`config.mk`:
```
export PLATFORM = ihp-sg13g2
export DESIGN_NAME = mlp_sample_sequencer
export DESIGN_NICKNAME = d
export VERILOG_FILES = /design/src/rtl/mlp_sample_sequencer.sv
export SDC_FILE = /design/constraint.sdc
export NUM_CORES = 1
export LEC_CHECK = 0
export ABC_AREA = 1
export BUFFER_PORTS_ARGS = -buffer_cell sg13g2_buf_2
export CAP_MARGIN = 10
export CORE_ASPECT_RATIO = 1.1
export CORE_UTILIZATION = 49
export DETAILED_ROUTE_END_ITERATION = 6
export MAX_ROUTING_LAYER = Metal4
export PLACE_DENSITY = 0.78
export RECOVER_POWER = 100
export SLEW_MARGIN = 20
export SYNTH_ARGS = -nofsm -noshare
export SYNTH_HDL_FRONTEND = slang
export SYNTH_SLANG_ARGS = --single-unit
export TNS_END_PERCENT = 30
```
`constraint.sdc`:
```
create_clock -name clk -period 1.4 [get_ports clk]
set_input_delay 0 -clock clk [delete_from_list [all_inputs] [get_ports clk]]
set_output_delay 0 -clock clk [all_outputs]
set_load 0.02 [all_outputs]
```
`src/rtl/mlp_sample_sequencer.sv`:
```
// mlp_sample_sequencer: serial feature loader, settle timer and result register
// for the printed-MLP classifier. Define GOLDEN_CMP_EN for golden-class compare.
module mlp_sample_sequencer #(
    parameter int NUM_A         = 21,
    parameter int WIDTH_A       = 4,
    parameter int OUTWIDTH      = 2,
    parameter int SETTLE_CYCLES = 4,
    parameter int IDX_W         = 16,
    parameter int CNT_W         = 16
) (
    input  logic                       clk,
    input  logic                       rst,
    input  logic [WIDTH_A-1:0]         feat_in,
    input  logic                       feat_valid,
    output logic                       feat_ready,
    output logic [NUM_A*WIDTH_A-1:0]   mlp_inp,
    input  logic [OUTWIDTH-1:0]        mlp_out,
    output logic [OUTWIDTH-1:0]        res_class,
    output logic                       res_valid,
    input  logic                       res_ready,
    output logic [IDX_W-1:0]           res_index,
    output logic                       busy
`ifdef GOLDEN_CMP_EN
    ,
    input  logic [OUTWIDTH-1:0]        exp_class,
    output logic                       res_mismatch,
    output logic [CNT_W-1:0]           mismatch_cnt
`endif
);

    localparam int CW  = (NUM_A > 1) ? $clog2(NUM_A) : 1;
    localparam int SCW = $clog2(SETTLE_CYCLES + 1);
    localparam logic [CW-1:0]  LAST   = CW'(NUM_A - 1);
    localparam logic [SCW-1:0] SETTLE = SCW'(SETTLE_CYCLES);

    typedef enum logic [1:0] {
        LOAD,
        SETTLING,
        HOLD
    } state_t;

    state_t         state, state_n;
    logic [CW-1:0]  count;
    logic [SCW-1:0] scnt;
    logic           accept;
    logic           last;
    logic           capture;
    logic           release_res;

    always_ff @(posedge clk) begin
        if (rst) state <= LOAD;
        else     state <= state_n;
    end

    always_comb begin
        state_n     = state;
        feat_ready  = 1'b0;
        accept      = 1'b0;
        last        = 1'b0;
        capture     = 1'b0;
        release_res = 1'b0;
        unique case (state)
            LOAD: begin
                feat_ready = 1'b1;
                accept     = feat_valid;
                last       = feat_valid && (count == LAST);
                if (last) state_n = SETTLING;
            end
            SETTLING: begin
                capture = (scnt == SCW'(1));
                if (capture) state_n = HOLD;
            end
            HOLD: begin
                release_res = res_ready;
                if (res_ready) state_n = LOAD;
            end
            default: state_n = LOAD;
        endcase
    end

    assign busy = (state != LOAD);

    always_ff @(posedge clk) begin
        if (rst) begin
            count     <= '0;
            scnt      <= '0;
            mlp_inp   <= '0;
            res_class <= '0;
            res_valid <= 1'b0;
            res_index <= '0;
        end else begin
            if (accept) begin
                for (int k = 0; k < NUM_A; k++)
                    if (count == CW'(k))
                        mlp_inp[k*WIDTH_A +: WIDTH_A] <= feat_in;
                count <= last ? '0 : count + CW'(1);
            end
            if (last) scnt <= SETTLE;
            else if (state == SETTLING) scnt <= scnt - SCW'(1);
            if (capture) begin
                res_class <= mlp_out;
                res_valid <= 1'b1;
            end
            if (release_res) begin
                res_valid <= 1'b0;
                res_index <= res_index + IDX_W'(1);
            end
        end
    end

`ifdef GOLDEN_CMP_EN
    logic [OUTWIDTH-1:0] exp_q;
    logic                miss;

    assign miss = (mlp_out != exp_q);

    // counter sticks at all-ones once saturated
    always_ff @(posedge clk) begin
        if (rst) begin
            exp_q        <= '0;
            res_mismatch <= 1'b0;
            mismatch_cnt <= '0;
        end else begin
            if (last) exp_q <= exp_class;
            if (capture) begin
                res_mismatch <= miss;
                if (miss && (mismatch_cnt != '1))
                    mismatch_cnt <= mismatch_cnt + CNT_W'(1);
            end
        end
    end
`endif

endmodule

```
# After elaboration in Yosys (flattened, before gate mapping)
# Index checks and enable logic that the tools add are counted.
dict set report classes {
  n_mux 12
  n_reduce_logical 29
  add_sub_neg 3
  eq_ne 26
}
# cell n
set ops {}
lappend ops {{2-bit AND reduction} 21}
lappend ops {{5-bit by 4-bit equality test with 1-bit output (second input constant)} 8}
lappend ops {{5-bit equality test (second input constant)} 5}
lappend ops {{5-bit by 3-bit equality test with 1-bit output (second input constant)} 4}
lappend ops {{16-bit by 1-bit adder with 16-bit output (second input constant)} 1}
lappend ops {{5-bit by 2-bit equality test with 1-bit output (second input constant)} 2}
lappend ops {{2-bit 2-to-1 mux} 3}
lappend ops {{3-bit 2-to-1 mux} 2}
lappend ops {{2-bit inequality test (second input constant)} 3}
lappend ops {{2-bit one-hot mux with 3 select lines} 1}
lappend ops {{5-bit by 1-bit adder with 5-bit output (second input constant)} 1}
lappend ops {{5-bit by 1-bit equality test with 1-bit output (second input constant)} 1}
lappend ops {{5-bit zero test} 1}
lappend ops {{1-bit 2-to-1 mux} 5}
lappend ops {{5-bit 2-to-1 mux} 1}
lappend ops {{2-bit nonzero test} 2}
lappend ops {{2-bit OR reduction} 2}
lappend ops {{3-bit by 1-bit equality test with 1-bit output (second input constant)} 1}
lappend ops {{3-bit AND reduction} 1}
lappend ops {{3-bit by 1-bit subtractor with 3-bit output (second input constant)} 1}
lappend ops {{2-bit by 1-bit equality test with 1-bit output (second input constant)} 1}
lappend ops {{2-bit equality test (second input constant)} 1}
lappend ops {{2-bit zero test} 1}
lappend ops {{1-bit logical AND} 1}
dict set report totals {
  ff_bits 113
  output_inout_bits 105
  input_bits 10
  elab_cells 98
}

# Depth between registers and ports, before layout
# Gate-level depths: netlist of run 1.
dict set report logic_depth {
  word_depth 4
  ltp_mapped 11
  depth_no_buf 11
}

# Least setup slack after synthesis of run 1
# No wires, ideal clock.
dict set report synth_timing {
  path_type {register to register}
  from {reg res_index[1]}
  to {reg res_index[14]}
  required_ps 1282
  setup_time_ps 118
  t_arrival_ps 1293
  synth_period_minus_slack_ps 1411
  n_path_buf 0
  setup_slack_ps -11
  stages_incl_launch_ff 10
  path_cell_list {dfrbpq_1 nand3_1 nor2_2 nand4_1 nor3_2 nand4_1 nor3_2 and2_1 nor2_2 nor2_2}
}
dict set report synth_between {
  elab_chain_len 1
}
# element line_no
set synth_lines {}
lappend synth_lines {{from (decl)} 21} ;# output logic [IDX_W-1:0] res_index,
lappend synth_lines {{from (signal assigned)} 106} ;# res_index <= res_index + IDX_W'(1);
lappend synth_lines {{16-bit by 1-bit adder with 16-bit output} 106}
# No other way between the ends.
# A chain may end at the register's enable or synchronous reset.

# Worst setup path in the final report of run 1
dict set report layout_timing {
  from {reg state[0]}
  to {reg res_index[15]}
}
dict set report layout_between {
  elab_chain_len 2
}
# element line_no
set layout_lines {}
lappend layout_lines {{from (decl)} 42} ;# state_t state, state_n;
lappend layout_lines {{from (signal assigned)} 52} ;# else state <= state_n;
lappend layout_lines {{2-bit equality test} 62} ;# unique case (state)
lappend layout_lines {{1-bit 2-to-1 mux} 62}
# No other way between the ends.

==> run_results.csv, run 1 <==
group,metric,value,unit
routing,wl_metal4,472,um
cts,clk_pin_slew,0.02,ns
layout,stdcell_area,12700,um2
job,maxCapViolations,0,
layout,final_util,70.83,%
critical_path,endpoint_kind,"flip-flop",
yosys,synth_cell_type_count,21,
routing,drt_iter0_drc,182,
worst_hold_path,holdCritStartpoint,"mlp_out[1]",
worst_hold_path,min_to,"res_class[1]$_SDFFE_PP0P_",
yosys,syn_area,8949,um2
routing,remaining_drc_errors,0,
yosys,synth-seq-cells,113,
timing,rsz0062_at_grt,"true",
global_route,grt_pass1_vias,4538,
placement,dp_hpwl,13.89,mm
routing,dr.pass1.iters,4,
pwr,cellLeakagePower,406.1,nW
timing,period_needed,1.431,ns
global_route,grt-ovfl-total,0,
critical_path,r2r_cells,12,
floorplan,taps,0,
cts,clock_latency,0.36,ns
cts,ctsRootBufferMaster,"buf_8",
critical_path,r2r-end,"res_index[15]$_SDFFE_PP0P_",
critical_path,rrSetupSlack,-0.03,ns
cts,htreeDepth,5,
global_route,grt_pass1_wl,29.99,mm
floorplan,die_y,176.7,um
global_route,grt_antenna_before_repair,0,
timing,hold_slack,0.1849,ns
floorplan,ioPinCount,115,
timing,fmax,0.6986,GHz
placement,dpl_cell_area,10910,um2
routing,vias,4463,
cts,cts_tree,"done",
routing,routedLengthmetal2,10.85,mm
timing,drv_fanout,1,
pwr,ir_drop,25.73,mV
timing,final_max_slew_viol_count,0,
critical_path,reg2reg_from,"state[0]$_SDFFE_PP0P_",
timing,worst_pin_slew,0.2808,ns
timing,finalWorstSetupSlack,-0.03139,ns
routing,routed_via_density,5.083,
timing,post-route-period-util,102.2,%
routing,wl,19.06,mm
routing,avgRoutedWirePerCell,21.71,um
critical_path,critPathArrivalTime,1.67,ns
yosys,yosys_warnings,1,
placement,numPlacedInstances,788,
layout,diodes,0,
placement,port_buffers,114,
timing,relSlewSlack,88.80,%
critical_path,critPathMaxFanout,3,
timing,hold_violations,0,
yosys,ys_seq_area_share,61.86,%
global_route,grt_usage,12.45,%
status,outcome,"finished, violations left",
critical_path,worstSetupPathType,"reg -> reg",
floorplan,initial_core_util,49.92,%
status,violations,"fanout limit, setup timing",
floorplan,core_area,17920,um2
floorplan,fp-row-count,37,
worst_hold_path,hold_depth,4,
cts,ctsLongestPathBuffers,3,
cts,cts_buffers,49,
global_route,grt_max_degree,17,
floorplan,die_w,163.9,um
yosys,synthCells,547,
routing,route.metal3.wl,7.742,mm
timing,setup_viol,2,
pwr,powerDensity,739.7,nW/um2
critical_path,startpoint_type,"flip-flop",
layout,syn2layout_area_growth,41.87,%
layout,drive_gt1_share,12.30,%
cts,cts.sinks,113,
floorplan,die_area,28960,um2
routing,ant_nets,0,
layout,finalNonFillerCells,878,
timing,fin_skew,0.009442,ns
worst_hold_path,hp-class,"in -> reg",
critical_path,required,1.64,ns
layout,nNetsFinal,875,
placement,gp_congestion,0.6632,
yosys,syn_avg_cell_area,16.36,um2
[area by class of cell]
cell class              instances  area, um2
clock buffers                  49       1504
clock inverters                15      81.65
fillers                       868       5229
inverters                     111      609.6
multi-input cells             300       2727
flip-flops and latches        113       5539
tie cells                     113      820.1
repair buffers                177       1413
[synthesized netlist by cell type]
cell type	number	area, um2
nor2_2	4	43.55
nand2b_1	1	9.072
inv_4	1	10.89
nor2b_2	1	12.70
nor3_2	3	48.99
nor2b_1	3	27.22
and2_1	3	27.22
nand2_2	1	10.89
nand4_1	2	21.77
inv_1	110	598.8
nor3_1	18	163.3
a21oi_1	94	852.8
tiehi	1	7.258
dfrbpq_1	113	5536
nand3b_1	2	25.40
nand2b_2	1	14.52
nor2_1	38	275.8
o21ai_1	87	789.3
nand3_1	5	45.36
nand2_1	37	268.5
buf_1	22	159.7
[cell usage in the layout, fill, tap and decap left out, drive strengths merged]
cell and n:
buf 217, inv 126, tiehi 113, dfrbpq 113, a21oi 94, o21ai 87
nor2 42, nand2 38, nor3 21, dlygate4sd3 9, nand3 5, nor2b 4
and2 3, nand3b 2, nand4 2, nand2b 2
[power breakdown]
part	switching, W	total, W	internal (W)
Combinational	0.000179	0.000248	0.0000692
Sequential	0.0000124	0.00443	0.00441
Clock	0.00130	0.00471	0.00341
Total	0.00150	0.00939	0.00789
[timing repair]
action,in CTS,in global routing
resized for setup,1,28
setup endpoints to repair,3,61
hold endpoints to repair,27,0
setup buffers,14,5
hold buffers,9,0
pin swaps,8,9
[cells by family after synthesis]
| family | synth area share [%] |
|---|---|
| compound gates | 18.35 |
| buf+inv | 8.597 |
| flops | 61.86 |
| other cells | 0.08110 |
| simple gates | 11.11 |
[routing by layer]
metal   global-route usage, %  vias up  part of all wire (%)
Metal5                      -        -                     0
Metal4                      0        0                   2.5
Metal3                  13.16       91                    41
Metal2                  24.00     1976                    57
Metal1                      -     2396                     -
[per-stage QoR]
| step | setup TNS (ns) | setup WS, ns | total power [W] |
|---|---|---|---|
| 3_5_place_dp | -0.1109 | -0.05670 | 0.004684 |
| 2_1_floorplan | -0.01099 | -0.01099 | 0.004603 |
| 6_report | -0.04803 | -0.03139 | 0.009390 |
| 5_1_grt | -0.4853 | -0.1397 | 0.009639 |
| 4_1_cts | -0.1685 | -0.05523 | 0.009417 |
| 3_3_place_gp | 0 | 0.01121 | 0.004676 |
[flip-flops by register name, indices dropped and copies added, names as in the netlist]
register / cells
count: 5
mlp_inp: 84
res_class: 2
res_index: 16
res_valid: 1
scnt: 3
state: 2
[worst max-delay path by stage]
stage / to / startpoint / slack [ns] / cells after the start
after floorplan: res_index[14]$_SDFFE_PP0P_ / res_index[1]$_SDFFE_PP0P_ / -0.01 / 9
after global placement: res_index[14]$_SDFFE_PP0P_ / state[0]$_SDFFE_PP0P_ / 0.01 / 10
after detailed placement: res_index[14]$_SDFFE_PP0P_ / state[1]$_SDFFE_PP0P_ / -0.06 / 9
after CTS: res_index[14]$_SDFFE_PP0P_ / state[0]$_SDFFE_PP0P_ / -0.06 / 11
after global routing: res_index[15]$_SDFFE_PP0P_ / state[1]$_SDFFE_PP0P_ / -0.14 / 11
final: res_index[15]$_SDFFE_PP0P_ / state[0]$_SDFFE_PP0P_ / -0.03 / 12
[worst max-delay path: stages, from the launching register on]
cell and delay (ns):
dfrbpq_2 0.19, inv_4 0.03, nand3_1 0.08, buf_4 0.11, nor2_2 0.05, nand4_1 0.15, nor3_2 0.11, nand4_1 0.17
nor3_2 0.14, buf_2 0.12, nand2_2 0.06, nand2b_2 0.03, nor2b_2 0.09
Note: power is estimated with default switching activity, not from simulation.
==> run 2: changes to the inputs <==
--- a/config.mk
+++ b/config.mk
@@ -9,9 +9,11 @@
 export BUFFER_PORTS_ARGS = -buffer_cell sg13g2_buf_2
 export CAP_MARGIN = 10
+export CELL_PAD_IN_SITES_DETAIL_PLACEMENT = 0
+export CELL_PAD_IN_SITES_GLOBAL_PLACEMENT = 1
 export CORE_ASPECT_RATIO = 1.1
-export CORE_UTILIZATION = 49
+export CORE_UTILIZATION = 39
 export DETAILED_ROUTE_END_ITERATION = 6
 export MAX_ROUTING_LAYER = Metal4
-export PLACE_DENSITY = 0.78
+export PLACE_DENSITY_LB_ADDON = 0.1
 export RECOVER_POWER = 100
 export SLEW_MARGIN = 20
==> constraint.sdc (replaced) <==
create_clock -name clk -period 1.4 [get_ports clk]
set_input_delay 0 -clock clk [delete_from_list [all_inputs] [get_ports clk]]
set_output_delay 0 -clock clk [all_outputs]
set_load 0.05 [all_outputs]
==> run 2 against run 1 <==
Effect of this change: the flow finishes with violations (fanout limit); worst hold slack worse by 0.0021 ns; sequential power hardly changed; sequential share of layout area is 0.22 points higher; clock-buffer cell count stayed put; die area is 20% higher; clock skew is 0.0062 ns higher; critical path type unchanged; critical endpoint is now res_index[14]$_SDFFE_PP0P_; largest cell class unchanged; largest power group unchanged; highest routed layer unchanged.
==> run_results.csv, run 2 (same netlist as run 1, synthesis figures left out) <==
group,metric,value,unit
timing,hold_slack,0.1828,ns
placement,port_buffers,114,
critical_path,critPathMaxFanout,5,
pwr,switching_power,0.001528,W
floorplan,ioPinCount,115,
timing,period_needed,1.393,ns
cts,clk_pin_slew,0.02,ns
layout,final_common_cell,"buf_1",
placement,dpl_cell_area,10990,um2
cts,cts_buffers,49,
critical_path,crit_top_cell,"nor2_2",
timing,fmax,0.7179,GHz
pwr,internal_power,0.007895,W
cts,htreeDepth,5,
routing,routed_via_density,4.937,
status,violations,"fanout limit",
critical_path,crit_path_max_incr_delay,0.19,ns
floorplan,taps,0,
routing,vias,4335,
routing,avgRoutedWirePerCell,21.32,um
floorplan,die_area,34790,um2
critical_path,crit_path_top_delay_cell,"dfrbpq_2",
layout,layout_common_cells,"buf_1 (151), inv_1 (125), tiehi (113)",
global_route,grtUsagemetal2,18.98,%
critical_path,startpoint_type,"flip-flop",
global_route,grt_antenna_before_repair,0,
layout,diodes,0,
timing,rsz0062_at_grt,"true",
timing,drv_fanout,1,
global_route,grt-ovfl-total,0,
timing,worst_pin_slew,0.2915,ns
layout,fill_cells,1324,
worst_hold_path,hp-class,"in -> reg",
timing,fin_skew,0.01569,ns
layout,largest_reg_flops,84,
pwr,pwr-share-clk,50.1,%
pwr,ir_drop,54.06,mV
floorplan,die_w,179.4,um
layout,multi_input_area,2676,um2
timing,final_max_slew_viol_count,0,
floorplan,die_y,193.9,um
global_route,grt_pass1_wl,29.67,mm
floorplan,fp-row-count,41,
global_route,grt_busiest_layer,"Metal2",
timing,hold_violations,0,
cts,cts.sinks,113,
layout,syn2layout_area_growth,41.10,%
cts,ctsRootBufferMaster,"buf_8",
global_route,grt_pass1_vias,4680,
layout,regArea,5538,um2
pwr,p_sw_share,16.22,%
routing,wl,18.72,mm
routing,ant_nets,0,
pwr,seqPwrFrac,47.0,%
layout,stdcell_area,12630,um2
floorplan,initial_core_util,40.10,%
global_route,grt_use_metal3,11.60,%
global_route,grt_max_degree,17,
critical_path,crit_chain,"inv_4 -> nand3_1 -> nor2_2 -> nand4_1 -> nor3_2 -> nand4_1 -> nor3_2 -> buf_2 -> and2_1 -> nor2_2 -> nor2_2",
cts,clock_latency,0.37,ns
global_route,grtUsagemetal4,0,%
layout,top_regs,"mlp_inp: 84 flops, res_index: 16 flops, count: 5 flops",
critical_path,r2r_cells,11,
layout,largest_register,"mlp_inp",
worst_hold_path,hold_depth,4,
pwr,p_comb_share,2.9,%
floorplan,core_area,22320,um2
timing,post-route-period-util,99.49,%
critical_path,required,1.64,ns
placement,dp_hpwl,14.26,mm
layout,nNetsFinal,875,
timing,relSlewSlack,88.38,%
pwr,cellLeakagePower,663.7,nW
critical_path,endpoint_kind,"flip-flop",
pwr,powerDensity,746.3,nW/um2
routing,drt_iter0_drc,198,
cts,ctsLongestPathBuffers,3,
status,outcome,"finished, violations left",
global_route,grt_usage,10.31,%
routing,dr.pass1.iters,4,
critical_path,rrSetupSlack,0.007,ns
layout,drive_gt1_share,10.14,%
critical_path,critPathArrivalTime,1.63,ns
critical_path,worstSetupPathType,"reg -> reg",
timing,setup_viol,0,
cts,cts_tree,"done",
placement,gp_congestion,0.6371,
job,maxCapViolations,0,
routing,remaining_drc_errors,0,
run 2: cell count changes in the layout (fill, tap and decap cells not counted):
| cell | change |
|---|---|
| buf_2 | -5 |
| dfrbpq_1 | +1 |
| nand2_2 | -8 |
| buf_4 | -1 |
| buf_1 | +6 |
| nor2_1 | +1 |
| nor2b_2 | -1 |
| dfrbpq_2 | -1 |
| nor3_2 | -2 |
| nor2b_1 | +1 |
| nand2_1 | +8 |
| nor2_2 | -1 |
| nor3_1 | +2 |
run 2: metrics by stage:
| stage | utilization [%] | cells | setup TNS, ns | setup WS [ns] | total power, W |
|---|---|---|---|---|---|
| floorplan | - | 659 | -0.3655 | -0.1399 | 0.004630 |
| global placement | 49.24 | 799 | -0.3089 | -0.1150 | 0.004714 |
| detailed placement | 49.24 | 799 | -0.4289 | -0.1471 | 0.004717 |
| CTS | 57.11 | 875 | -0.3722 | -0.1144 | 0.009478 |
| global route | 56.58 | 878 | -0.6807 | -0.1310 | 0.009709 |
| finish | 56.58 | 878 | 0 | 0.007097 | 0.009423 |
run 2: power by group through the flow:
stage | Sequential (W) | Clock, W | Combinational, W
finish | 0.00443 | 0.00473 | 0.000272
global route | 0.00443 | 0.00498 | 0.000306
CTS | 0.00443 | 0.00478 | 0.000273
detailed placement | 0.00446 | 0 | 0.000257
global placement | 0.00446 | 0 | 0.000254
floorplan | 0.00450 | 0 | 0.000133
run 2: final timing paths:
check,start,to
setup / recovery,state[0]$_SDFFE_PP0P_,res_index[14]$_SDFFE_PP0P_
hold / removal,mlp_out[0],res_class[0]$_SDFFE_PP0P_
setup reg to reg,state[0]$_SDFFE_PP0P_,res_index[14]$_SDFFE_PP0P_
hold reg to reg,mlp_inp[42]$_SDFFE_PP0P_,mlp_inp[42]$_SDFFE_PP0P_
run 2: layout make-up:
class                   count  area share (%)
flip-flops and latches    113           43.86
tie cells                 113           6.495
clock buffers              49           11.91
inverters                 111           4.828
repair buffers            177           11.06
clock inverters            15          0.6466
multi-input cells         300           21.20
run 2: metal layers:
metal	vias to the layer above	wire [um]
Metal2	1918	10500
Metal1	2389	-
Metal4	0	126
Metal3	28	8095
Metal5	-	0
run 2: worst max-delay path: cells and delay by family, from the launching register on:
family | cells | cell delay (ns)
DFF | 1 | 0.19
buffers and inverters | 2 | 0.15
and+or+nand+nor | 9 | 0.93
run 2: what timing repair did:
item | in CTS | in global routing
resized for setup | 1 | 11
endpoints found under the setup margin | 4 | 42
setup buffers | 3 | 3
hold buffers | 9 | 0
hold endpoints to repair | 26 | 0
pin swaps | 2 | 3
==> run 3: changes to the inputs <==
==> constraint.sdc (replaced) <==
create_clock -name clk -period 1.4 [get_ports clk]
set_input_delay 0.14 -clock clk [delete_from_list [all_inputs] [get_ports clk]]
set_output_delay 0.14 -clock clk [all_outputs]
set_load 0.05 [all_outputs]
==> run 3 against run 2 <==
Effect of this change: the run ends with fanout limit, setup timing unresolved; critical path depth rose by 1; final cell count did not move; sequential power barely moved; combinational power barely moved; worst setup slack got worse by 0.057 ns; cell area rose by 1.4%; via count fell by 0.37%; critical path type unchanged.
==> run_results.csv, run 3 (same netlist as run 1, synthesis figures left out) <==
group,metric,value,unit
pwr,power.total,0.009426,W
cts,cts_buffers,49,
placement,numPlacedInstances,801,
global_route,grt_pass1_wl,29.19,mm
placement,gp_congestion,0.6250,
global_route,grt_antenna_before_repair,0,
routing,avgRoutedWirePerCell,21.43,um
global_route,grt_max_degree,17,
cts,htreeDepth,5,
timing,rsz0062_at_grt,"true",
floorplan,die_area,34790,um2
layout,final_util,57.37,%
status,outcome,"finished, violations left",
layout,diodes,0,
layout,largest_reg_flops,84,
routing,routedLengthmetal2,10.72,mm
routing,drt_iter0_drc,166,
pwr,p_sw_share,16.20,%
timing,drv_fanout,1,
critical_path,critPathArrivalTime,1.69,ns
timing,worst_pin_slew,0.2950,ns
floorplan,initial_core_util,40.10,%
layout,syn2layout_area_growth,43.07,%
critical_path,startpoint_type,"flip-flop",
timing,final_max_slew_viol_count,0,
layout,finalNonFillerCells,878,
layout,layout_common_cells,"inv_1 (125), buf_2 (121), tiehi (113)",
layout,top_regs,"mlp_inp: 84 flops, res_index: 16 flops, count: 5 flops",
pwr,seqPwrFrac,47.0,%
timing,setup_viol,2,
timing,fmax,0.6895,GHz
critical_path,required,1.64,ns
routing,remaining_drc_errors,0,
timing,period_needed,1.450,ns
floorplan,ioPinCount,115,
pwr,switching_power,0.001527,W
placement,dp_hpwl,14.21,mm
pwr,p_comb_share,2.9,%
cts,ctsRootBufferMaster,"buf_8",
job,maxCapViolations,0,
routing,wl_metal4,172,um
placement,dpl_cell_area,11020,um2
layout,largest_register,"mlp_inp",
critical_path,endpoint_kind,"flip-flop",
pwr,ir_drop,9.117,mV
cts,cts.sinks,113,
floorplan,core_area,22320,um2
layout,nNetsFinal,875,
routing,dr.pass1.iters,4,
floorplan,die_w,179.4,um
timing,finalWorstSetupSlack,-0.05030,ns
global_route,grt-ovfl-total,0,
cts,ctsLongestPathBuffers,3,
global_route,grt_pass1_vias,4555,
global_route,grt_usage,10.25,%
routing,vias,4319,
timing,hold_violations,0,
worst_hold_path,hp-class,"in -> reg",
routing,wl,18.82,mm
cts,clock_latency,0.38,ns
cts,cts_tree,"done",
timing,post-route-period-util,103.6,%
pwr,powerDensity,736.2,nW/um2
pwr,cellLeakagePower,665.4,nW
layout,final_common_cell,"inv_1",
floorplan,fp-row-count,41,
timing,fin_skew,0.01619,ns
routing,ant_nets,0,
floorplan,die_y,193.9,um
status,violations,"fanout limit, setup timing",
layout,drive_gt1_share,22.67,%
routing,routed_via_density,4.919,
placement,port_buffers,114,
timing,fin_setup_tns,-0.07506,ns
layout,stdcell_area,12800,um2
pwr,internal_power,0.007898,W
critical_path,critPathMaxFanout,3,
critical_path,worstSetupPathType,"reg -> reg",
timing,relSlewSlack,88.23,%
pwr,pwr-share-clk,50.2,%
cts,clk_pin_slew,0.02,ns
routing,route.metal3.wl,7.928,mm
floorplan,taps,0,
run 3: worst paths after layout:
path                                         startpoint                    endpoint  slack (ns)  cells past startpoint
worst max-delay path              state[0]$_SDFFE_PP0P_  res_index[15]$_SDFFE_PP0P_       -0.05                     12
worst max register to register    state[0]$_SDFFE_PP0P_  res_index[15]$_SDFFE_PP0P_       -0.05                     12
worst min register to register  mlp_inp[9]$_SDFFE_PP0P_     mlp_inp[9]$_SDFFE_PP0P_        0.28                      2
worst min-delay path                         feat_in[2]    mlp_inp[54]$_SDFFE_PP0P_        0.04                      3
run 3: per-layer routing:
metal | track usage (%) | up-vias | part of all wire [%]
Metal2 | 19.08 | 1884 | 57
Metal5 | - | - | 0
Metal3 | 11.36 | 42 | 42
Metal1 | - | 2393 | -
Metal4 | 0 | 0 | 0.91
run 3: timing repair:
action | in CTS | in global routing
gates resized for setup | 6 | 12
setup endpoints to repair | 21 | 29
pin swaps | 8 | 5
hold endpoints to repair | 4 | 0
setup buffers | 6 | 3
hold buffers | 4 | 0
run 3: power groups by stage:
stage               clock [W]  combinational [W]  sequential, W
finish                0.00473           0.000271        0.00443
global route          0.00498           0.000303        0.00443
CTS                   0.00479           0.000266        0.00443
detailed placement          0           0.000257        0.00446
global placement            0           0.000256        0.00446
floorplan                   0           0.000133        0.00450
run 3: area by class of cell:
type                            instances  area (um2)
Fill cell                            1288        9515
Sequential cell                       113        5541
Multi-Input combinational cell        300        2691
Timing Repair Buffer                  177        1555
Clock buffer                           49        1504
Tie cell                              113       820.1
Inverter                              111       609.6
Clock inverter                         15       81.65
run 3: through the flow:
step	hold WS [ns]	worst slack [ns]
after detailed placement	0.2784	-0.1242
after global placement	0.2743	-0.1202
after CTS	0.03888	-0.1203
after global routing	0.01380	-0.2151
after floorplan	0.2395	-0.1399
final	0.04002	-0.05030
run 3: critical path: stages, from the launching register on:
cell,delay [ns]
dfrbpq_2,0.19
inv_4,0.03
nand3_1,0.06
buf_4,0.09
nor2_2,0.06
nand4_1,0.14
nor3_2,0.14
nand4_1,0.18
nor3_2,0.15
buf_2,0.12
nand2_2,0.05
nand2b_2,0.03
nor2b_2,0.09
